This run uses the IHP SG13G2 PDK with a modified .lib file. The gates' delay, capacitance and power values were changed, so the results differ from those of the original IHP SG13G2. The other PDK files (.lef, .gds, wire RC) are unchanged.

<file path="config.mk">
export PLATFORM = ihp-sg13g2
export DESIGN_NAME = univ_shift_reg_flat
export DESIGN_NICKNAME = d
export VERILOG_FILES = /design/src/rtl/univ_shift_reg_if.sv /design/src/rtl/univ_shift_reg.sv /design/src/flat_wrapper.sv
export SDC_FILE = /design/constraint.sdc
export NUM_CORES = 1
export LEC_CHECK = 0
export BUFFER_PORTS_ARGS = -buffer_cell sg13g2_buf_2
export CORE_AREA = 25 25 97 100
export CTS_CLUSTER_SIZE = 8
export DETAILED_ROUTE_END_ITERATION = 8
export DIE_AREA = 0 0 122 125
export HOLD_SLACK_MARGIN = 0.03
export LIB_FILES = /design/modified/sg13g2_stdcell_typ_1p20V_25C.lib
export PLACE_DENSITY = 0.73
export RECOVER_POWER = 25
export SLEW_MARGIN = 20
export SYNTH_ARGS = -nofsm -noshare
export SYNTH_HDL_FRONTEND = slang
export SYNTH_SLANG_ARGS = --single-unit
</file>
<file path="constraint.sdc">
create_clock -name clk -period 1.6 [get_ports clk]
set_input_delay 0.32 -clock clk [delete_from_list [all_inputs] [get_ports clk]]
set_output_delay 0.32 -clock clk [all_outputs]
set_load 0.005 [all_outputs]
</file>
<file path="src/rtl/univ_shift_reg_if.sv">
// Control, data and status bundle for the universal shift register.
// The master side drives the operation request; the slave side is the register.
interface univ_shift_reg_if #(
  parameter int WIDTH = 8,
  parameter int CNTW  = 4
);
  logic             en;
  logic             start;
  logic             abort;
  logic [2:0]       mode;
  logic [CNTW-1:0]  amt;
  logic [WIDTH-1:0] din;
  logic             sir;
  logic             sil;
  logic [WIDTH-1:0] q;
  logic             sor;
  logic             sol;
  logic             busy;
  logic             done;

  modport master (
    output en, start, abort, mode, amt, din, sir, sil,
    input  q, sor, sol, busy, done
  );

  modport slave (
    input  en, start, abort, mode, amt, din, sir, sil,
    output q, sor, sol, busy, done
  );
endinterface

</file>
<file path="src/rtl/univ_shift_reg.sv">
// Universal shift register: single-cycle operations on en, multi-step shift
// runs on start with a step counter, abort and a one-cycle done pulse.
module univ_shift_reg #(
  parameter int WIDTH = 8,
  parameter int CNTW  = 4
) (
  input  logic          clk,
  input  logic          rst_n,
  univ_shift_reg_if.slave bus
);

  typedef enum logic { IDLE, RUN } state_t;

  typedef enum logic [2:0] {
    OP_HOLD = 3'b000,
    OP_LOAD = 3'b001,
    OP_SR   = 3'b010,
    OP_SL   = 3'b011,
    OP_ROR  = 3'b100,
    OP_ROL  = 3'b101,
    OP_ASR  = 3'b110,
    OP_CLR  = 3'b111
  } op_t;

  state_t           state, state_n;
  logic [WIDTH-1:0] q_r, q_n;
  logic [CNTW-1:0]  cnt, cnt_n;
  logic [2:0]       cmode, cmode_n;
  logic             done_r, done_n;
  logic             run_mode;

  function automatic logic [WIDTH-1:0] apply_op(
    input logic [2:0]       op,
    input logic [WIDTH-1:0] v,
    input logic [WIDTH-1:0] d,
    input logic             r,
    input logic             l
  );
    logic [WIDTH-1:0] res;
    case (op_t'(op))
      OP_HOLD: res = v;
      OP_LOAD: res = d;
      OP_SR:   res = {r, v[WIDTH-1:1]};
      OP_SL:   res = {v[WIDTH-2:0], l};
      OP_ROR:  res = {v[0], v[WIDTH-1:1]};
      OP_ROL:  res = {v[WIDTH-2:0], v[WIDTH-1]};
      OP_ASR:  res = {v[WIDTH-1], v[WIDTH-1:1]};
      default: res = '0;
    endcase
    return res;
  endfunction

  // Only the shift/rotate modes become multi-step runs; hold/load/clear execute once.
  assign run_mode = (bus.mode >= OP_SR) && (bus.mode <= OP_ASR);

  always_ff @(posedge clk or negedge rst_n) begin
    if (!rst_n) begin
      state  <= IDLE;
      q_r    <= '0;
      cnt    <= '0;
      cmode  <= '0;
      done_r <= 1'b0;
    end else begin
      state  <= state_n;
      q_r    <= q_n;
      cnt    <= cnt_n;
      cmode  <= cmode_n;
      done_r <= done_n;
    end
  end

  always_comb begin
    state_n = state;
    q_n     = q_r;
    cnt_n   = cnt;
    cmode_n = cmode;
    done_n  = 1'b0;
    case (state)
      IDLE: begin
        if (bus.start) begin
          if (!run_mode) begin
            q_n    = apply_op(bus.mode, q_r, bus.din, bus.sir, bus.sil);
            done_n = 1'b1;
          end else if (bus.amt == '0) begin
            done_n = 1'b1;
          end else begin
            cmode_n = bus.mode;
            cnt_n   = bus.amt;
            state_n = RUN;
          end
        end else if (bus.en) begin
          q_n = apply_op(bus.mode, q_r, bus.din, bus.sir, bus.sil);
        end
      end
      RUN: begin
        if (bus.abort) begin
          cnt_n   = '0;
          state_n = IDLE;
        end else begin
          q_n   = apply_op(cmode, q_r, bus.din, bus.sir, bus.sil);
          cnt_n = cnt - 1'b1;
          if (cnt == CNTW'(1)) begin
            state_n = IDLE;
            done_n  = 1'b1;
          end
        end
      end
      default: state_n = IDLE;
    endcase
  end

  assign bus.q    = q_r;
  assign bus.sor  = q_r[0];
  assign bus.sol  = q_r[WIDTH-1];
  assign bus.busy = (state == RUN);
  assign bus.done = done_r;

endmodule
</file>
<file path="src/flat_wrapper.sv">
// flat-port wrapper written by rule: the top's interface ports become plain ports
module univ_shift_reg_flat 
#(
  parameter int WIDTH = 8,
  parameter int CNTW  = 4
)
  (clk, rst_n, bus_en, bus_start, bus_abort, bus_mode, bus_amt, bus_din, bus_sir, bus_sil, bus_q, bus_sor, bus_sol, bus_busy, bus_done);
  univ_shift_reg_if #(.WIDTH(WIDTH), .CNTW(CNTW)) bus_i ();
  input  logic clk;
  input  logic rst_n;
  input wire logic [$bits(bus_i.en)-1:0] bus_en;
  input wire logic [$bits(bus_i.start)-1:0] bus_start;
  input wire logic [$bits(bus_i.abort)-1:0] bus_abort;
  input wire logic [$bits(bus_i.mode)-1:0] bus_mode;
  input wire logic [$bits(bus_i.amt)-1:0] bus_amt;
  input wire logic [$bits(bus_i.din)-1:0] bus_din;
  input wire logic [$bits(bus_i.sir)-1:0] bus_sir;
  input wire logic [$bits(bus_i.sil)-1:0] bus_sil;
  output wire logic [$bits(bus_i.q)-1:0] bus_q;
  output wire logic [$bits(bus_i.sor)-1:0] bus_sor;
  output wire logic [$bits(bus_i.sol)-1:0] bus_sol;
  output wire logic [$bits(bus_i.busy)-1:0] bus_busy;
  output wire logic [$bits(bus_i.done)-1:0] bus_done;
  assign bus_i.en = bus_en;
  assign bus_i.start = bus_start;
  assign bus_i.abort = bus_abort;
  assign bus_i.mode = bus_mode;
  assign bus_i.amt = bus_amt;
  assign bus_i.din = bus_din;
  assign bus_i.sir = bus_sir;
  assign bus_i.sil = bus_sil;
  assign bus_q = bus_i.q;
  assign bus_sor = bus_i.sor;
  assign bus_sol = bus_i.sol;
  assign bus_busy = bus_i.busy;
  assign bus_done = bus_i.done;
  univ_shift_reg #(.WIDTH(WIDTH), .CNTW(CNTW)) u_core (.clk(clk), .rst_n(rst_n), .bus(bus_i));
endmodule
</file>
<file path="ihp-sg13g2_excerpts/config.mk">
# Excerpt of ihp-sg13g2/config.mk
# The design's config.mk overrides what is set with ?=.
export DONT_USE_CELLS += \
sg13g2_lgcp_1 \
sg13g2_sighold \
sg13g2_slgcp_1 \
sg13g2_dfrbp_2
export IO_PLACER_V ?= Metal2
export IO_PLACER_H ?= Metal3
export CORE_MARGIN ?= 17.5
export PLACE_DENSITY ?= 0.65
export MIN_ROUTING_LAYER    ?= Metal2
export MAX_ROUTING_LAYER    ?= Metal5
</file>
<file path="ihp-sg13g2_excerpts/tech.lef">
# Excerpt of ihp-sg13g2/lef/sg13g2_tech.lef
LAYER Metal1
  TYPE ROUTING ;
  DIRECTION HORIZONTAL ;
  PITCH 0.42 ;
  WIDTH 0.16 ;
END Metal1
LAYER Metal2
  TYPE ROUTING ;
  DIRECTION VERTICAL ;
  PITCH 0.48 ;
  WIDTH 0.20 ;
END Metal2
LAYER Metal3
  TYPE ROUTING ;
  DIRECTION HORIZONTAL ;
  PITCH 0.42 ;
  WIDTH 0.20 ;
END Metal3
LAYER Metal4
  TYPE ROUTING ;
  DIRECTION VERTICAL ;
  PITCH 0.48 ;
  WIDTH 0.20 ;
END Metal4
LAYER Metal5
  TYPE ROUTING ;
  DIRECTION HORIZONTAL ;
  PITCH 0.42 ;
  WIDTH 0.20 ;
END Metal5
# Excerpt of ihp-sg13g2/lef/sg13g2_stdcell.lef
SITE CoreSite
  CLASS CORE ;
  SIZE 0.48 BY 3.78 ;
END CoreSite
</file>
<file path="ihp-sg13g2_excerpts/setRC.tcl">
# Excerpt of ihp-sg13g2/setRC.tcl
# Resistance in kohm and capacitance in pF, per um of wire. Final timing uses extracted values instead.
set_layer_rc -layer Metal2 -resistance 2.53519E-03 -capacitance 1.69121E-04
set_layer_rc -layer Metal3 -resistance 1.54329E-03 -capacitance 1.82832E-04
set_layer_rc -layer Metal4 -resistance 6.31424E-04 -capacitance 1.66454E-04
set_layer_rc -layer Metal5 -resistance 6.84051E-04 -capacitance 8.57431E-05
set_wire_rc -signal -resistance 2.07259E-03 -capacitance 1.73072E-04
set_wire_rc -clock -resistance 2.48603E-03 -capacitance 1.44812E-04
</file>
<file path="ihp-sg13g2_excerpts/modified/cells.lib">
/* Modified .lib (not the original IHP SG13G2 values) */
/* Excerpt of the modified library that the flow read. Cells: for some kinds of gate, the type with
   the most total area after synthesis of run 1. Some cells of the worst setup path after layout of
   run 1 are included. Delay tables are given for some arcs of that path, cut to the rows and
   columns near its slews and loads. Where several tables fit an arc's edges, the slowest sets its
   delay; tables that set no delay on this path are left out. Further tables are examples, with
   their first few index points only. Other cells, attributes and tables are omitted. */
/* /design/modified/sg13g2_stdcell_typ_1p20V_25C.lib (modified) */
library (sg13g2_stdcell_typ_1p20V_25C) {
  delay_model : table_lookup;
  capacitive_load_unit (1,pf);
  leakage_power_unit : "1pW";
  time_unit : "1ns";
  voltage_unit : "1V";
  nom_voltage : 1.2;
  power_lut_template (POWER_7x7ds1) {
    variable_1 : input_transition_time;
    variable_2 : total_output_net_capacitance;
  }
  lu_table_template (TIMING_DELAY_7x7ds1) {
    variable_1 : input_net_transition;
    variable_2 : total_output_net_capacitance;
  }
  power_lut_template (passive_POWER_7x1ds1) {
    variable_1 : input_transition_time;
  }
  cell (sg13g2_a21oi_1) {
    area : 9.072;
    cell_leakage_power : 84.713;
    pin (Y) {
      direction : "output";
      function : "!((A1*A2)+B1)";
      timing () {
        related_pin : "A2";
        timing_sense : negative_unate;
        timing_type : combinational;
        cell_fall (TIMING_DELAY_7x7ds1) {
          index_1 ("0.174, 0.3294, 0.6408, 1.263");
          index_2 ("0.001, 0.0234, 0.039");
          values ( \
            "0.10426, 0.237032, 0.313571", \
            "0.134276, 0.297833, 0.383262", \
            "0.175095, 0.393098, 0.49735", \
            "0.229135, 0.534215, 0.669623" \
          );
        }
      }
      internal_power () {
        related_pin : "B1";
        rise_power (POWER_7x7ds1) {
          index_1 ("0.0186, 0.0966, 0.174");
          index_2 ("0.001, 0.0234, 0.039");
          values ( \
            "0.00209454, 0.00251245, 0.00247389", \
            "0.00203902, 0.00228001, 0.00232487", \
            "0.00218285, 0.00220851, 0.00226409" \
          );
        }
      }
    }
    pin (A1) {
      direction : "input";
      capacitance : 0.00443046;
      rise_capacitance : 0.0043893;
      fall_capacitance : 0.00447162;
    }
    pin (A2) {
      direction : "input";
      capacitance : 0.00448275;
      rise_capacitance : 0.00455086;
      fall_capacitance : 0.00441465;
    }
    pin (B1) {
      direction : "input";
      capacitance : 0.00423109;
      rise_capacitance : 0.00433474;
      fall_capacitance : 0.00412745;
    }
  }
  cell (sg13g2_a22oi_1) {
    area : 10.8486;
    pin (Y) {
      direction : "output";
      function : "!((A1*A2)+(B1*B2))";
      timing () {
        related_pin : "A2";
        timing_sense : negative_unate;
        timing_type : combinational;
        when : "(A1 * B1)";
        cell_rise (TIMING_DELAY_7x7ds1) {
          index_1 ("0.0966, 0.174");
          index_2 ("0.001, 0.0234");
          values ( \
            "0.104238, 0.257584", \
            "0.12568, 0.289911" \
          );
        }
      }
    }
    pin (A1) {
      direction : "input";
      capacitance : 0.00456231;
      rise_capacitance : 0.00452844;
      fall_capacitance : 0.00459618;
    }
    pin (A2) {
      direction : "input";
      capacitance : 0.00455066;
      rise_capacitance : 0.00462618;
      fall_capacitance : 0.00447517;
    }
    pin (B1) {
      direction : "input";
      capacitance : 0.00446567;
      rise_capacitance : 0.00466732;
      fall_capacitance : 0.00426403;
    }
    pin (B2) {
      direction : "input";
      capacitance : 0.00443262;
      rise_capacitance : 0.00452582;
      fall_capacitance : 0.00433944;
    }
  }
  cell (sg13g2_and2_1) {
    area : 9.072;
    cell_leakage_power : 101.831;
    pin (X) {
      direction : "output";
      function : "(A*B)";
      timing () {
        related_pin : "A";
        timing_sense : positive_unate;
        timing_type : combinational;
        cell_rise (TIMING_DELAY_7x7ds1) {
          index_1 ("0.0186, 0.0966");
          index_2 ("0.001, 0.0234, 0.039");
          values ( \
            "0.0583418, 0.118872, 0.157331", \
            "0.0866687, 0.148056, 0.186447" \
          );
        }
      }
    }
    pin (A) {
      direction : "input";
      capacitance : 0.00251713;
      rise_capacitance : 0.00251893;
      fall_capacitance : 0.00251533;
    }
    pin (B) {
      direction : "input";
      capacitance : 0.00251076;
      rise_capacitance : 0.0025636;
      fall_capacitance : 0.00245791;
    }
  }
  cell (sg13g2_buf_8) {
    area : 23.5872;
    cell_leakage_power : 671.909;
    pin (X) {
      direction : "output";
      function : "A";
      timing () {
        related_pin : "A";
        timing_sense : positive_unate;
        timing_type : combinational;
        cell_rise (TIMING_DELAY_7x7ds1) {
          index_1 ("0.0186, 0.0966, 0.174");
          index_2 ("0.001, 0.1872, 0.312");
          values ( \
            "0.0659271, 0.151879, 0.203642", \
            "0.110541, 0.19788, 0.249467", \
            "0.139566, 0.229222, 0.280698" \
          );
        }
      }
    }
    pin (A) {
      direction : "input";
      capacitance : 0.0123347;
      rise_capacitance : 0.0125407;
      fall_capacitance : 0.0121287;
    }
  }
  cell (sg13g2_dfrbpq_1) {
    area : 48.9888;
    cell_leakage_power : 479.885;
    pin (Q) {
      direction : "output";
      function : "IQ";
      timing () {
        related_pin : "CLK";
        timing_sense : non_unate;
        timing_type : rising_edge;
        cell_rise (TIMING_DELAY_7x7ds1) {
          index_1 ("0.0186, 0.0966, 0.174");
          index_2 ("0.0234, 0.039, 0.0648, 0.108");
          values ( \
            "0.241496, 0.28871, 0.367049, 0.49735", \
            "0.283075, 0.330416, 0.408364, 0.538751", \
            "0.310923, 0.358251, 0.436187, 0.566534" \
          );
        }
      }
    }
    pin (CLK) {
      direction : "input";
      capacitance : 0.00321283;
      rise_capacitance : 0.00344445;
      fall_capacitance : 0.00294261;
      internal_power () {
        rise_power (passive_POWER_7x1ds1) {
          index_1 ("0.0186, 0.0966, 0.174");
          values ( \
            "0.00983165, 0.00948784, 0.00951134" \
          );
        }
      }
    }
    pin (D) {
      direction : "input";
      capacitance : 0.00164676;
      rise_capacitance : 0.00163505;
      fall_capacitance : 0.00165848;
    }
    pin (RESET_B) {
      direction : "input";
      capacitance : 0.00590053;
      rise_capacitance : 0.00591204;
      fall_capacitance : 0.00589092;
    }
    ff (IQ,IQN) {
      clear : "RESET_B'";
      clocked_on : "CLK";
      next_state : "D";
    }
  }
  cell (sg13g2_inv_1) {
    area : 5.4432;
    cell_leakage_power : 35.2818;
    pin (Y) {
      direction : "output";
      function : "!(A)";
      timing () {
        related_pin : "A";
        timing_sense : negative_unate;
        timing_type : combinational;
        cell_rise (TIMING_DELAY_7x7ds1) {
          index_1 ("0.0186, 0.0966, 0.174");
          index_2 ("0.001, 0.0234, 0.039");
          values ( \
            "0.0250889, 0.103574, 0.156327", \
            "0.0485967, 0.155402, 0.210257", \
            "0.0603403, 0.196457, 0.257709" \
          );
        }
      }
    }
    pin (A) {
      direction : "input";
      capacitance : 0.00346961;
      rise_capacitance : 0.00353223;
      fall_capacitance : 0.00340701;
    }
  }
  cell (sg13g2_mux2_1) {
    area : 18.144;
    cell_leakage_power : 133.023;
    pin (X) {
      direction : "output";
      function : "(!S*A0)+(S*A1)";
      timing () {
        related_pin : "A0";
        timing_sense : positive_unate;
        timing_type : combinational;
        cell_rise (TIMING_DELAY_7x7ds1) {
          index_1 ("0.0966, 0.174");
          index_2 ("0.001, 0.0234, 0.039");
          values ( \
            "0.147661, 0.239148, 0.296509", \
            "0.178822, 0.271461, 0.329006" \
          );
        }
      }
      internal_power () {
        related_pin : "S";
        rise_power (POWER_7x7ds1) {
          index_1 ("0.0186, 0.0966, 0.174");
          index_2 ("0.001, 0.0234");
          values ( \
            "0.00943984, 0.00983566", \
            "0.00934485, 0.0097206", \
            "0.0093124, 0.00961452" \
          );
        }
      }
    }
    pin (A0) {
      direction : "input";
      capacitance : 0.00289177;
      rise_capacitance : 0.00293593;
      fall_capacitance : 0.0028476;
    }
    pin (A1) {
      direction : "input";
      capacitance : 0.00299999;
      rise_capacitance : 0.00304398;
      fall_capacitance : 0.00295601;
    }
    pin (S) {
      direction : "input";
      capacitance : 0.00525232;
      rise_capacitance : 0.00530045;
      fall_capacitance : 0.00520419;
    }
  }
  cell (sg13g2_nand2_1) {
    area : 7.2576;
    cell_leakage_power : 73.121;
    pin (Y) {
      direction : "output";
      function : "!(A*B)";
      timing () {
        related_pin : "A";
        timing_sense : negative_unate;
        timing_type : combinational;
        cell_rise (TIMING_DELAY_7x7ds1) {
          index_1 ("0.0186, 0.0966, 0.174");
          index_2 ("0.001, 0.0234, 0.039");
          values ( \
            "0.0184016, 0.0703568, 0.105378", \
            "0.0354015, 0.104906, 0.141176", \
            "0.0438852, 0.132279, 0.172882" \
          );
        }
      }
    }
    pin (A) {
      direction : "input";
      capacitance : 0.00363627;
      rise_capacitance : 0.00368883;
      fall_capacitance : 0.00358372;
    }
    pin (B) {
      direction : "input";
      capacitance : 0.00375243;
      rise_capacitance : 0.003901;
      fall_capacitance : 0.00360385;
    }
  }
  cell (sg13g2_nor2_1) {
    area : 7.2576;
    cell_leakage_power : 50.5833;
    pin (Y) {
      direction : "output";
      function : "!(A+B)";
      timing () {
        related_pin : "A";
        timing_sense : negative_unate;
        timing_type : combinational;
        cell_fall (TIMING_DELAY_7x7ds1) {
          index_1 ("0.174, 0.3294");
          index_2 ("0.001, 0.0234");
          values ( \
            "0.0658478, 0.157059", \
            "0.0858239, 0.209929" \
          );
        }
      }
      timing () {
        related_pin : "B";
        timing_sense : negative_unate;
        timing_type : combinational;
        cell_rise (TIMING_DELAY_7x7ds1) {
          index_1 ("0.0966, 0.174");
          index_2 ("0.039, 0.0648");
          values ( \
            "0.290447, 0.437736", \
            "0.32465, 0.471869" \
          );
        }
      }
    }
    pin (A) {
      direction : "input";
      capacitance : 0.00434817;
      rise_capacitance : 0.00430742;
      fall_capacitance : 0.00438893;
    }
    pin (B) {
      direction : "input";
      capacitance : 0.00417426;
      rise_capacitance : 0.00427966;
      fall_capacitance : 0.00406884;
    }
  }
  cell (sg13g2_o21ai_1) {
    area : 9.072;
    cell_leakage_power : 89.9144;
    pin (Y) {
      direction : "output";
      function : "!((A1+A2)*B1)";
      timing () {
        related_pin : "A1";
        timing_sense : negative_unate;
        timing_type : combinational;
        cell_rise (TIMING_DELAY_7x7ds1) {
          index_1 ("0.0186, 0.0966");
          index_2 ("0.001, 0.0234");
          values ( \
            "0.062831, 0.210209", \
            "0.0896274, 0.24067" \
          );
        }
      }
    }
    pin (A1) {
      direction : "input";
      capacitance : 0.00431558;
      rise_capacitance : 0.00443415;
      fall_capacitance : 0.00419702;
    }
    pin (A2) {
      direction : "input";
      capacitance : 0.00427597;
      rise_capacitance : 0.00451525;
      fall_capacitance : 0.00403668;
    }
    pin (B1) {
      direction : "input";
      capacitance : 0.00410833;
      rise_capacitance : 0.00422351;
      fall_capacitance : 0.00399314;
    }
  }
  cell (sg13g2_or4_1) {
    area : 14.5152;
    cell_leakage_power : 104.252;
    pin (X) {
      direction : "output";
      function : "(A+B+C+D)";
      timing () {
        related_pin : "A";
        timing_sense : positive_unate;
        timing_type : combinational;
        cell_rise (TIMING_DELAY_7x7ds1) {
          index_1 ("0.0186, 0.0966");
          index_2 ("0.001, 0.0234, 0.039");
          values ( \
            "0.072954, 0.148166, 0.195886", \
            "0.11948, 0.194527, 0.242263" \
          );
        }
      }
    }
    pin (A) {
      direction : "input";
      capacitance : 0.00326069;
      rise_capacitance : 0.00327729;
      fall_capacitance : 0.0032441;
    }
    pin (B) {
      direction : "input";
      capacitance : 0.00314641;
      rise_capacitance : 0.00319064;
      fall_capacitance : 0.0031022;
    }
    pin (C) {
      direction : "input";
      capacitance : 0.00310513;
      rise_capacitance : 0.00316937;
      fall_capacitance : 0.00304091;
    }
    pin (D) {
      direction : "input";
      capacitance : 0.00300169;
      rise_capacitance : 0.00313308;
      fall_capacitance : 0.00287029;
    }
  }
  cell (sg13g2_xor2_1) {
    area : 14.5152;
    cell_leakage_power : 147.854;
    pin (X) {
      direction : "output";
      function : "(A^B)";
      timing () {
        related_pin : "A";
        timing_sense : non_unate;
        timing_type : combinational;
        cell_rise (TIMING_DELAY_7x7ds1) {
          index_1 ("0.0186, 0.0966");
          index_2 ("0.001, 0.0234");
          values ( \
            "0.0540281, 0.175414", \
            "0.0803524, 0.205866" \
          );
        }
      }
    }
    pin (A) {
      direction : "input";
      capacitance : 0.0075263;
      rise_capacitance : 0.00761588;
      fall_capacitance : 0.00743671;
    }
    pin (B) {
      direction : "input";
      capacitance : 0.00672765;
      rise_capacitance : 0.00683397;
      fall_capacitance : 0.00662133;
    }
  }
}
</file>
Results with the modified .lib:
Cells and area after synthesis of run 1, for the excerpt's cell types
{"cell_type": "dfrbpq_1", "count": 17, "total_area_um2": 832.8}
{"cell_type": "mux2_1", "count": 21, "total_area_um2": 381.0}
{"cell_type": "a21oi_1", "count": 22, "total_area_um2": 199.6}
{"cell_type": "o21ai_1", "count": 17, "total_area_um2": 154.2}
{"cell_type": "a22oi_1", "count": 12, "total_area_um2": 130.2}
{"cell_type": "nand2_1", "count": 14, "total_area_um2": 101.6}
{"cell_type": "buf_8", "count": 3, "total_area_um2": 70.8}
{"cell_type": "nor2_1", "count": 8, "total_area_um2": 58.1}
{"cell_type": "and2_1", "count": 5, "total_area_um2": 45.4}
{"cell_type": "inv_1", "count": 7, "total_area_um2": 38.1}
{"cell_type": "xor2_1", "count": 2, "total_area_um2": 29.0}
{"cell_type": "or4_1", "count": 1, "total_area_um2": 14.5}
{"cell_type": "other types (16)", "count": 44, "total_area_um2": 457.2}
{"cell_type": "all cells", "count": 173, "total_area_um2": 2512.5}

Cell delays on the worst setup path of the routed design of run 1
Loads are pin plus wire capacitance. Wire resistance can move a delay away from a plain table lookup.
{"block": "layout_path_start", "path_kind": "flip-flop to flip-flop", "launch_clock_arrival_ns": 0.2351}
{"cell_type": "dfrbpq_1", "arc": "CLK to Q", "edge_in_out": "rise to rise", "input_wire_delay_ns": 0.0000, "in_slew_ns": 0.0472, "fanout": 6, "output_load_pF": 0.0399, "arc_delay_ns": 0.3063, "out_arrival_ns": 0.5413}
{"cell_type": "nor2_1", "arc": "A to Y", "edge_in_out": "rise to fall", "input_wire_delay_ns": 0.0002, "in_slew_ns": 0.1816, "fanout": 3, "output_load_pF": 0.0214, "arc_delay_ns": 0.1513, "out_arrival_ns": 0.6929}
{"cell_type": "nor2_1", "arc": "B to Y", "edge_in_out": "fall to rise", "input_wire_delay_ns": 0.0003, "in_slew_ns": 0.1124, "fanout": 7, "output_load_pF": 0.0445, "arc_delay_ns": 0.3283, "out_arrival_ns": 1.0214}
{"cell_type": "a21oi_1", "arc": "A2 to Y", "edge_in_out": "rise to fall", "input_wire_delay_ns": 0.0008, "in_slew_ns": 0.3707, "fanout": 1, "output_load_pF": 0.0092, "arc_delay_ns": 0.2025, "out_arrival_ns": 1.2247}
{"cell_type": "a22oi_1", "arc": "A2 to Y", "edge_in_out": "fall to rise", "input_wire_delay_ns": 0.0001, "in_slew_ns": 0.1278, "fanout": 1, "output_load_pF": 0.0053, "arc_delay_ns": 0.1429, "out_arrival_ns": 1.3678}
{"cell_type": "mux2_1", "arc": "A0 to X", "edge_in_out": "rise to rise", "input_wire_delay_ns": 0.0001, "in_slew_ns": 0.1110, "fanout": 1, "output_load_pF": 0.0035, "arc_delay_ns": 0.1635, "out_arrival_ns": 1.5314}
{"block": "layout_path_end", "arrival_ns": 1.5314, "required_time_ns": 1.7058, "setup_slack_ns": 0.1744}

Results with the modified .lib:
==> results of run 1 <==
==> critical path, delay by kind of cell (launching register included) <==
kind	cells	cell delay, ns
DFF	1	0.31
and+or+nand+nor	2	0.48
muxes	1	0.16
AOI/OAI and AO/OA	2	0.34
==> power groups by stage <==
stage	Sequential, W	Clock (W)	Combinational (W)
2_1_floorplan	0.000865	0	0.000613
3_3_place_gp	0.000928	0	0.000818
3_5_place_dp	0.000939	0	0.000846
4_1_cts	0.000933	0.000260	0.000850
5_1_grt	0.000958	0.000276	0.000927
6_report	0.000932	0.000254	0.000849
==> final timing paths <==
| check | slack, ns | to |
|---|---|---|
| hold / removal | 0.31 | u_core.bus.done |
| hold reg to reg | 0.35 | u_core.cnt[2] |
| setup / recovery | 0.17 | u_core.bus.q[3] |
| max in group asynchronous | 0.77 | u_core.cmode[2] |
| min in group asynchronous | 0.51 | u_core.bus.q[6] |
| setup reg to reg | 0.17 | u_core.bus.q[3] |
==> cell type report <==
cell class	instances	area, µm²
Sequential cell	17	832.8
Timing Repair Buffer	50	444.5
Inverter	8	45.36
Multi-Input combinational cell	137	1501
Clock buffer	5	72.58
Clock inverter	3	16.33
Fill cell	300	2224
==> logic make-up (layout without fill, tap and decap cells) <==
family / Yosys count / in the layout / synth area share, %
AOI/OAI and AO/OA: 59 / 59 / 23.89
and+or+nand+nor: 54 / 54 / 18.92
muxes: 21 / 21 / 15.17
buffers and inverters: 19 / 66 / 7.149
DFF: 17 / 17 / 33.15
xor gates and xnor gates: 3 / 3 / 1.733
==> metrics by stage <==
step | std cells | area (µm²) | power [W] | hold slack [ns]
after floorplan | 173 | 2513 | 0.001478 | 0.3094
after global placement | 212 | 2825 | 0.001746 | 0.3255
after detailed placement | 212 | 2825 | 0.001785 | 0.3341
after CTS | 220 | 2914 | 0.002042 | 0.3079
after global routing | 220 | 2912 | 0.002161 | 0.3211
final | 220 | 2912 | 0.002035 | 0.3086
==> cells in the final DEF, fill, tap and decap left out, types with 2 or more instances in the layout <==
cell type,Yosys,routed
buf_2,3,36
a21oi_1,22,22
mux2_1,21,21
o21ai_1,17,17
dfrbpq_1,17,17
nand2_1,14,14
buf_1,5,13
a22oi_1,12,12
nand2b_1,11,11
inv_1,7,10
nor2_1,8,8
a221oi_1,7,7
and2_1,5,5
buf_4,0,5
nand3_1,3,3
nor4_1,2,2
nor3_1,2,2
xor2_1,2,2
nor2b_1,2,2
nand3b_1,2,2
==> layer usage <==
metal / vias to the layer above / part of all wire [%]
Metal1: 734 / -
Metal2: 708 / 54
Metal3: 56 / 41
Metal4: 0 / 5.2
Metal5: - / 0
==> state kept, by name, indices dropped and copies added (netlist names) <==
signal and count:
u_core.bus.q 8, u_core.cnt 4, u_core.bus.busy 1, u_core.cmode 3, u_core.bus.done 1
==> synth_stat cells <==
library cell / n / area [µm²]
or2_2: 1 / 10.89
a21oi_2: 1 / 14.52
nor2_2: 1 / 10.89
nand2b_1: 11 / 99.79
mux2_1: 21 / 381.0
dfrbpq_1: 17 / 832.8
a21oi_1: 22 / 199.6
nor3_1: 2 / 18.14
a221oi_1: 7 / 101.6
nand3_1: 3 / 27.22
nor4_1: 2 / 21.77
or4_1: 1 / 14.52
inv_1: 7 / 38.10
and2_1: 5 / 45.36
nor2b_1: 2 / 18.14
and3_1: 1 / 12.70
inv_2: 1 / 7.258
xor2_1: 2 / 29.03
nand4_1: 1 / 10.89
o21ai_1: 17 / 154.2
nor2_1: 8 / 58.06
xnor2_1: 1 / 14.52
buf_1: 5 / 36.29
buf_2: 3 / 27.22
buf_8: 3 / 70.76
nand3b_1: 2 / 25.40
a22oi_1: 12 / 130.2
nand2_1: 14 / 101.6
==> key figures, run 1 <==
Status
  – Outcome: completed

Clock tree
  – TritonCTS clock tree: done
  – Setup Fix Bufs, Post-CTS: 0
  – CTS Hold Bufs: 0
  – CTS H-Tree Depth: 2
  – Max clock buf depth: 2
  – Clock transition at path regs: around 0.05 ns
  – CTS buffer count: 5
  – Post-CTS resize count: 0
  – Worst-skew pair later-pin latency: about 0.24 ns
  – CTS Root Cell: buf_4
  – Clk sinks: 17

STA
  – RSZ-0062 raised after global routing: false
  – Final hold vios: 0
  – Peak Freq: about 700 MHz
  – Setup total negative slack: 0 ns
  – Pins over their slew limit: 0
  – Setup slack after layout: about 0.17 ns
  – Clock skew: approximately 0.010 ns
  – Worst slew margin: 85.22%
  – Pins over their fanout limit: 0
  – Worst slew pin tran: ~0.37 ns
  – Final Critical Period: 1.426 ns
  – Final Cycle Share: just under 90%
  – Final setup viols: 0

Pwr
  – Clock power share: between 10% and 20%
  – Int Pwr: about 0.0013 W
  – Net Sw Frac: a little under two fifths
  – Leakage dissipation: 145.2 nW
  – Sw Pwr: around 0.00076 W
  – VDD IR-drop max: roughly 4.8 mV
  – Pwr Density: 698.6 mW/mm²
  – Flop pwr share: a little under half
  – Combinational Power Share: a little over two fifths

GRT
  – Global-route Metal3 utilization: slightly above 8%
  – GRT Metal2 Usage: around 15%
  – Largest net degree at the start of global routing: 9
  – GRT Util Overall: around 5.6%
  – GRT overflow: 0
  – Initial antenna violation count: 0
  – Global-route wire length before repair: around 9500 µm
  – Vias in the first global route: approximately 1,500
  – GR Util Metal4: less than 1%
  – GRT busiest layer: Metal2

Critical path
  – Critical path type: flop to flop
  – Critical Path End Type: flop
  – Worst endpoint data arrival time: ~1.5 ns
  – Worst r2r path cells: 5
  – Critical path, cell by cell: nor2_1 > nor2_1 > a21oi_1 > a22oi_1 > mux2_1
  – Crit-path slowest cell: nor2_1
  – CP startpoint kind: flop
  – Most frequent CP cell: nor2_1
  – CP Launch Point: u_core.cmode[1]
  – Maximum fanout along the worst path: 7
  – R2r startpoint: u_core.cmode[1]
  – CP required: 1.71 ns
  – CP max stage delay: 0.33 ns

Detailed routing
  – Metal2 Routed Length: between 3000 and 4000 µm
  – Vias: between 1,000 and 1,500
  – DRT Pass-1 Iters: 4
  – Final WL: 6103 µm
  – Metal4 WL: between 300 and 400 µm
  – Via/cell ratio: roughly 6.8
  – DRC Markers: 0
  – Remaining antenna violation count after routing: 0
  – Metal3 WL: around 2500 µm
  – Wire per inst: between 20 and 30 µm
  – Starting DRT DRC Count: about 180

Floorplan
  – I/O pin cnt: 34
  – Die width: about 120 µm
  – # Taps: 0
  – Initial Util: between 40% and 50%
  – Die area: 0.01525 mm²
  – Core ar.: a little over 0.005 mm²
  – DIE HEIGHT: around 130 µm
  – Site Rows: 19

Final layout
  – Final core occ: between 50% and 60%
  – Share of layout cells above drive strength 1: 20.91%
  – Fin nets: approximately 240
  – Layout area overhead: 15.88%
  – N_diodes: 0

Min path
  – HP Class: primary input to flop
  – Hold path start: bus_start
  – Hold depth: 3

Yosys
  – Seq/Total Area, Yosys: 33.15%
  – Syn Inst Count: between 150 and 200
  – Synthesized area: ~0.0025 mm²
  – Yosys reg bits: 17
  – Netlist cell types: 28
  – Yosys warning count: 1
  – Synthesized Nets: 195
  – Mean Syn Cell Area: 14.53 µm²

Placement
  – RD Place Congestion: 0.5074
  – Post-Place Worst Slack: a little over 0.07 ns
  – DP Wirelength: approximately 4900 µm
  – Port buffer count: 33

Job
  – Total of max-cap violations: 0
Power figures use the tool's default switching activity.
==> inputs of run 2 (changes only) <==
--- a/config.mk
+++ b/config.mk
@@ -13,7 +13,7 @@
 export HOLD_SLACK_MARGIN = 0.03
 export LIB_FILES = /design/modified/sg13g2_stdcell_typ_1p20V_25C.lib
 export PLACE_DENSITY = 0.73
-export RECOVER_POWER = 25
+export RECOVER_POWER = 50
 export SLEW_MARGIN = 20
 export SYNTH_ARGS = -nofsm -noshare
 export SYNTH_HDL_FRONTEND = slang
Results with the modified .lib:
==> key figures, run 2 (synthesized netlist as in run 1, its figures left out) <==
Final layout
  – Layout area overhead: 15.45% (was 15.88%)
  – Fillcell total: 303 (was 300)
  – Fin area: 0.002901 mm² (was 0.002912 mm²)
  – Share of layout cells above drive strength 1: 18.64% (was 20.91%)
  – Fin nets: 241 (unchanged)
  – Commonest non-fill, non-tap cell in the layout: buf_2 (unchanged)
  – Largest register FFs: 8 (unchanged)
  – Commonest cells after routing, fill and taps aside: buf_2 (32), a21oi_1 (22), mux2_1 (21) (was buf_2 (36), a21oi_1 (22), mux2_1 (21))
  – N_diodes: 0 (unchanged)

STA
  – Final setup viols: 0 (unchanged)
  – Peak Freq: 693.5 MHz (was 701.5 MHz)
  – Clock skew: 0.01102 ns (was 0.01050 ns)
  – Pins over their slew limit: 0 (unchanged)
  – Final Critical Period: 1.442 ns (was 1.426 ns)
  – Worst slew pin tran: 0.3939 ns (was 0.3707 ns)
  – Worst slew margin: 84.29% (was 85.22%)
  – Final Cycle Share: 90.12% (was 89.10%)
  – Final hold vios: 0 (unchanged)
  – RSZ-0062 raised after global routing: false (unchanged)
  – Setup total negative slack: 0 ns (unchanged)
  – Pins over their fanout limit: 0 (unchanged)

Pwr
  – Leakage dissipation: 145.3 nW (was 145.2 nW)
  – VDD IR-drop max: 4.903 mV (was 4.846 mV)
  – Pwr Density: 699.8 mW/mm² (was 698.6 mW/mm²)
  – Overall power: 0.002030 W (was 0.002035 W)

Clock tree
  – TritonCTS clock tree: done (unchanged)
  – Clk sinks: 17 (unchanged)
  – Max clock buf depth: 2 (unchanged)
  – CTS Root Cell: buf_4 (unchanged)
  – CTS buffer count: 5 (unchanged)
  – Post-CTS resize count: 0 (unchanged)
  – Clock transition at path regs: 0.05 ns (about the same)
  – CTS H-Tree Depth: 2 (unchanged)
  – Setup Fix Bufs, Post-CTS: 0 (unchanged)
  – Worst-skew pair later-pin latency: 0.24 ns (about the same)
  – CTS Hold Bufs: 0 (unchanged)

Detailed routing
  – DRT Pass-1 Iters: 4 (unchanged)
  – Vias: 1,487 (was 1,498)
  – Metal3 WL: 2511 µm (was 2487 µm)
  – Metal4 WL: 255 µm (was 318 µm)
  – Remaining antenna violation count after routing: 0 (unchanged)
  – DRC Markers: 0 (unchanged)
  – Metal2 Routed Length: 3337 µm (was 3297 µm)
  – Wire per inst: 27.85 µm (was 27.74 µm)
  – Starting DRT DRC Count: 172 (was 182)
  – DR top layer: Metal5 (was Metal4)
  – Final WL: 6128 µm (was 6103 µm)
  – Via/cell ratio: 6.759 (was 6.809)

Floorplan
  – Initial Util: 48.92% (unchanged)
  – # Taps: 0 (unchanged)
  – Core ar.: 0.005137 mm² (unchanged)
  – Site Rows: 19 (unchanged)
  – Die width: 122 µm (unchanged)
  – DIE HEIGHT: 125 µm (unchanged)
  – I/O pin cnt: 34 (unchanged)
  – Die area: 0.01525 mm² (unchanged)

Status
  – Outcome: completed (unchanged)

Placement
  – Port buffer count: 33 (unchanged)
  – RD Place Congestion: 0.5074 (unchanged)
  – DP Wirelength: 4903 µm (unchanged)
  – Dpl cell area: 0.002825 mm² (unchanged)

Critical path
  – Maximum fanout along the worst path: 7 (unchanged)
  – Worst endpoint data arrival time: 1.55 ns (was 1.53 ns)
  – CP required: 1.71 ns (about the same)
  – Critical Path End Type: flop (unchanged)
  – Critical path type: flop to flop (unchanged)
  – CP startpoint kind: flop (unchanged)

Job
  – Total of max-cap violations: 0 (unchanged)

GRT
  – Vias in the first global route: 1,458 (unchanged)
  – Global-route wire length before repair: 9475 µm (unchanged)
  – GRT Util Overall: 5.570% (unchanged)
  – GRT overflow: 0 (unchanged)
  – Initial antenna violation count: 0 (unchanged)
  – Largest net degree at the start of global routing: 9 (unchanged)

Min path
  – HP Class: primary input to flop (unchanged)
## run 2: cell count changes in the layout (fill, tap and decap cells not counted)
cell    change
buf_1       +4
buf_2       -4
nor2_1      +1
nor2_2      -1
## run 2: final cells by class
type | instances | area, µm² | area share [%]
multi-input cells | 137 | 1497 | 51.59
flip-flops and latches | 17 | 832.8 | 28.71
clock inverters | 3 | 16.33 | 0.5629
clock buffers | 5 | 72.58 | 2.502
repair buffers | 50 | 437.3 | 15.07
inverters | 8 | 45.36 | 1.563
## run 2: power by group
part,internal [W],switching [W]
Clock,0.000134,0.000121
Combinational,0.000415,0.000429
Sequential,0.000719,0.000213
Total,0.00127,0.000762
## run 2: critical path, stage by stage (launching register included)
cell	delay, ns
dfrbpq_1	0.30
nor2_1	0.15
nor2_1	0.34
a21oi_1	0.21
a22oi_1	0.15
mux2_1	0.16
## run 2: path summary, 6_finish.rpt
path                                  from              end  slack [ns]  cells past startpoint
max in group asynchronous            rst_n    u_core.cnt[3]        0.77                      2
hold / removal                   bus_start  u_core.bus.done        0.31                      3
min in group asynchronous            rst_n  u_core.bus.q[6]        0.51                      1
hold reg to reg              u_core.cnt[2]    u_core.cnt[2]        0.35                      2
setup / recovery           u_core.cmode[1]  u_core.bus.q[3]        0.16                      5
setup reg to reg           u_core.cmode[1]  u_core.bus.q[3]        0.16                      5
## run 2: metrics by stage
stage / hold slack, ns / util [%] / worst slack (ns) / cells
6_report: 0.3130 / 56.48 / 0.1581 / 220
5_1_grt: 0.3211 / 56.48 / 0.06808 / 220
4_1_cts: 0.3079 / 56.73 / 0.1912 / 220
3_5_place_dp: 0.3341 / 55.00 / 0.07048 / 212
3_3_place_gp: 0.3255 / 55.00 / 0.1274 / 212
2_1_floorplan: 0.3094 / - / 0.3188 / 173
## run 2: routing by layer
metal	global-route usage (%)	up-vias
Metal5	0	-
Metal4	0.1512	3
Metal3	8.150	52
Metal2	14.64	698
Metal1	-	734
==> inputs of run 3 (changes only) <==
--- a/config.mk
+++ b/config.mk
@@ -14,6 +14,7 @@
 export LIB_FILES = /design/modified/sg13g2_stdcell_typ_1p20V_25C.lib
 export PLACE_DENSITY = 0.73
 export RECOVER_POWER = 50
+export SETUP_SLACK_MARGIN = 0.2
 export SLEW_MARGIN = 20
 export SYNTH_ARGS = -nofsm -noshare
 export SYNTH_HDL_FRONTEND = slang
Results with the modified .lib:
==> key figures, run 3 (synthesized netlist as in run 1, its figures left out) <==
Clock tree
  – CTS Root Cell: buf_4 (unchanged)
  – Max clock buf depth: 2 (unchanged)
  – CTS Hold Bufs: 0 (unchanged)
  – CTS buffer count: 5 (unchanged)
  – Worst-skew pair later-pin latency: 0.24 ns (about the same)
  – TritonCTS clock tree: done (unchanged)
  – Clock transition at path regs: 0.05 ns (about the same)
  – Clk sinks: 17 (unchanged)
  – CTS H-Tree Depth: 2 (unchanged)

STA
  – Clock skew: 0.01158 ns (was 0.01102 ns)
  – RSZ-0062 raised after global routing: true (was false)
  – Setup slack after layout: 0.2402 ns (was 0.1581 ns)
  – Pins over their fanout limit: 0 (unchanged)
  – Final setup viols: 0 (unchanged)
  – Final Critical Period: 1.360 ns (was 1.442 ns)
  – Worst slew margin: 84.58% (was 84.29%)
  – Peak Freq: 735.4 MHz (was 693.5 MHz)
  – Worst Hold Margin: 0.3129 ns (was 0.3130 ns)
  – Pins over their slew limit: 0 (unchanged)
  – Setup total negative slack: 0 ns (unchanged)
  – Final hold vios: 0 (unchanged)
  – Worst slew pin tran: 0.3865 ns (was 0.3939 ns)
  – Final Cycle Share: 84.99% (was 90.12%)

Placement
  – RD Place Congestion: 0.5074 (unchanged)
  – Post-Place Worst Slack: 0.07048 ns (unchanged)
  – Port buffer count: 33 (unchanged)
  – DP Wirelength: 4903 µm (unchanged)

Final layout
  – Layout area overhead: 16.82% (was 15.45%)
  – Commonest cells after routing, fill and taps aside: buf_2 (34), a21oi_1 (22), mux2_1 (21) (was buf_2 (32), a21oi_1 (22), mux2_1 (21))
  – Share of layout cells above drive strength 1: 21.27% (was 18.64%)
  – Fin nets: 242 (was 241)
  – Fillcell total: 299 (was 303)
  – Footprint of the multi-input gates: 0.001501 mm² (was 0.001497 mm²)
  – Commonest non-fill, non-tap cell in the layout: buf_2 (unchanged)
  – N_diodes: 0 (unchanged)
  – Final core occ: 57.15% (was 56.48%)
  – FF/Latch Area: 834.6 µm² (was 832.8 µm²)
  – Largest register FFs: 8 (unchanged)

Floorplan
  – Core ar.: 0.005137 mm² (unchanged)
  – I/O pin cnt: 34 (unchanged)
  – # Taps: 0 (unchanged)
  – Die width: 122 µm (unchanged)
  – Initial Util: 48.92% (unchanged)
  – Die area: 0.01525 mm² (unchanged)
  – Site Rows: 19 (unchanged)
  – DIE HEIGHT: 125 µm (unchanged)

Critical path
  – Worst endpoint data arrival time: 1.47 ns (was 1.55 ns)
  – Reg2reg setup slack: 0.28 ns (was 0.16 ns)
  – CP max stage delay: 0.34 ns (about the same)
  – Critical path, cell by cell: buf_1 > or2_2 > nand4_1 > nor2_1 > mux2_1 (was nor2_1 > nor2_1 > a21oi_1 > a22oi_1 > mux2_1)
  – Crit-path slowest cell: nor2_1 (unchanged)
  – Maximum fanout along the worst path: 8 (was 7)
  – CP startpoint kind: primary input (was flop)
  – CP required: 1.71 ns (about the same)
  – Critical Path End Type: flop (unchanged)
  – Critical path type: primary input to flop (was flop to flop)

GRT
  – Global-route wire length before repair: 9475 µm (unchanged)
  – GRT overflow: 0 (unchanged)
  – Initial antenna violation count: 0 (unchanged)
  – Largest net degree at the start of global routing: 9 (unchanged)
  – Vias in the first global route: 1,461 (was 1,458)
  – GRT Util Overall: 5.570% (unchanged)

Detailed routing
  – Wire per inst: 27.83 µm (was 27.85 µm)
  – Metal2 Routed Length: 3341 µm (was 3337 µm)
  – Via/cell ratio: 6.905 (was 6.759)
  – Starting DRT DRC Count: 149 (was 172)
  – Metal3 WL: 2526 µm (was 2511 µm)
  – DRC Markers: 0 (unchanged)
  – Metal4 WL: 274 µm (was 255 µm)
  – Remaining antenna violation count after routing: 0 (unchanged)
  – Final WL: 6150 µm (was 6128 µm)
  – Vias: 1,526 (was 1,487)
  – DRT Pass-1 Iters: 4 (unchanged)

Pwr
  – Pwr Density: 700.8 mW/mm² (was 699.8 mW/mm²)
  – VDD IR-drop max: 5.279 mV (was 4.903 mV)
  – Leakage dissipation: 144.2 nW (was 145.3 nW)

Job
  – Total of max-cap violations: 0 (unchanged)

Status
  – Outcome: completed (unchanged)

Min path
  – HP Class: primary input to flop (unchanged)
run 3: metrics by stage:
stage	std cells	cell area, µm²	power [W]
floorplan	173	2513	0.001478
global placement	212	2825	0.001746
detailed placement	212	2825	0.001785
CTS	221	2941	0.002060
global route	221	2936	0.002179
finish	221	2936	0.002057
run 3: path summary, 6_finish.rpt:
path	cells past startpoint	startpoint	to
max	5	bus_mode[1]	u_core.cmode[1]
min	3	bus_start	u_core.bus.done
max reg2reg	6	u_core.cmode[2]	u_core.bus.q[5]
min reg2reg	2	u_core.cnt[2]	u_core.cnt[2]
max in group asynchronous	2	rst_n	u_core.cmode[1]
min in group asynchronous	1	rst_n	u_core.bus.q[6]
run 3: power by group:
group | internal, W | switching [W]
Combinational | 0.000432 | 0.000434
Clock | 0.000134 | 0.000121
Sequential | 0.000720 | 0.000216
Total | 0.00129 | 0.000771
run 3: layer usage:
metal | share of wire (%) | vias up | track usage (%)
Metal5 | 0.11 | - | 0
Metal4 | 4.5 | 2 | 0.1512
Metal3 | 41 | 69 | 8.150
Metal2 | 54 | 720 | 14.64
Metal1 | - | 735 | -
run 3: layout make-up:
type	count	area share, %
Clock inverter	3	0.5562
Clock buffer	5	2.472
Sequential cell	17	28.43
Inverter	8	1.607
Timing Repair Buffer	51	15.82
Multi-Input combinational cell	137	51.11
run 3: critical path: cells and delay by family:
| family | cells | cell delay, ns |
|---|---|---|
| AND/OR/NAND/NOR | 3 | 0.66 |
| multiplexers | 1 | 0.32 |
| buffers and inverters | 1 | 0.17 |
run 3: timing repair:
action,in CTS,in global routing
gates cloned,0,0
gates resized for setup,1,4
endpoints found under the setup margin,2,8
setup buffers,1,0
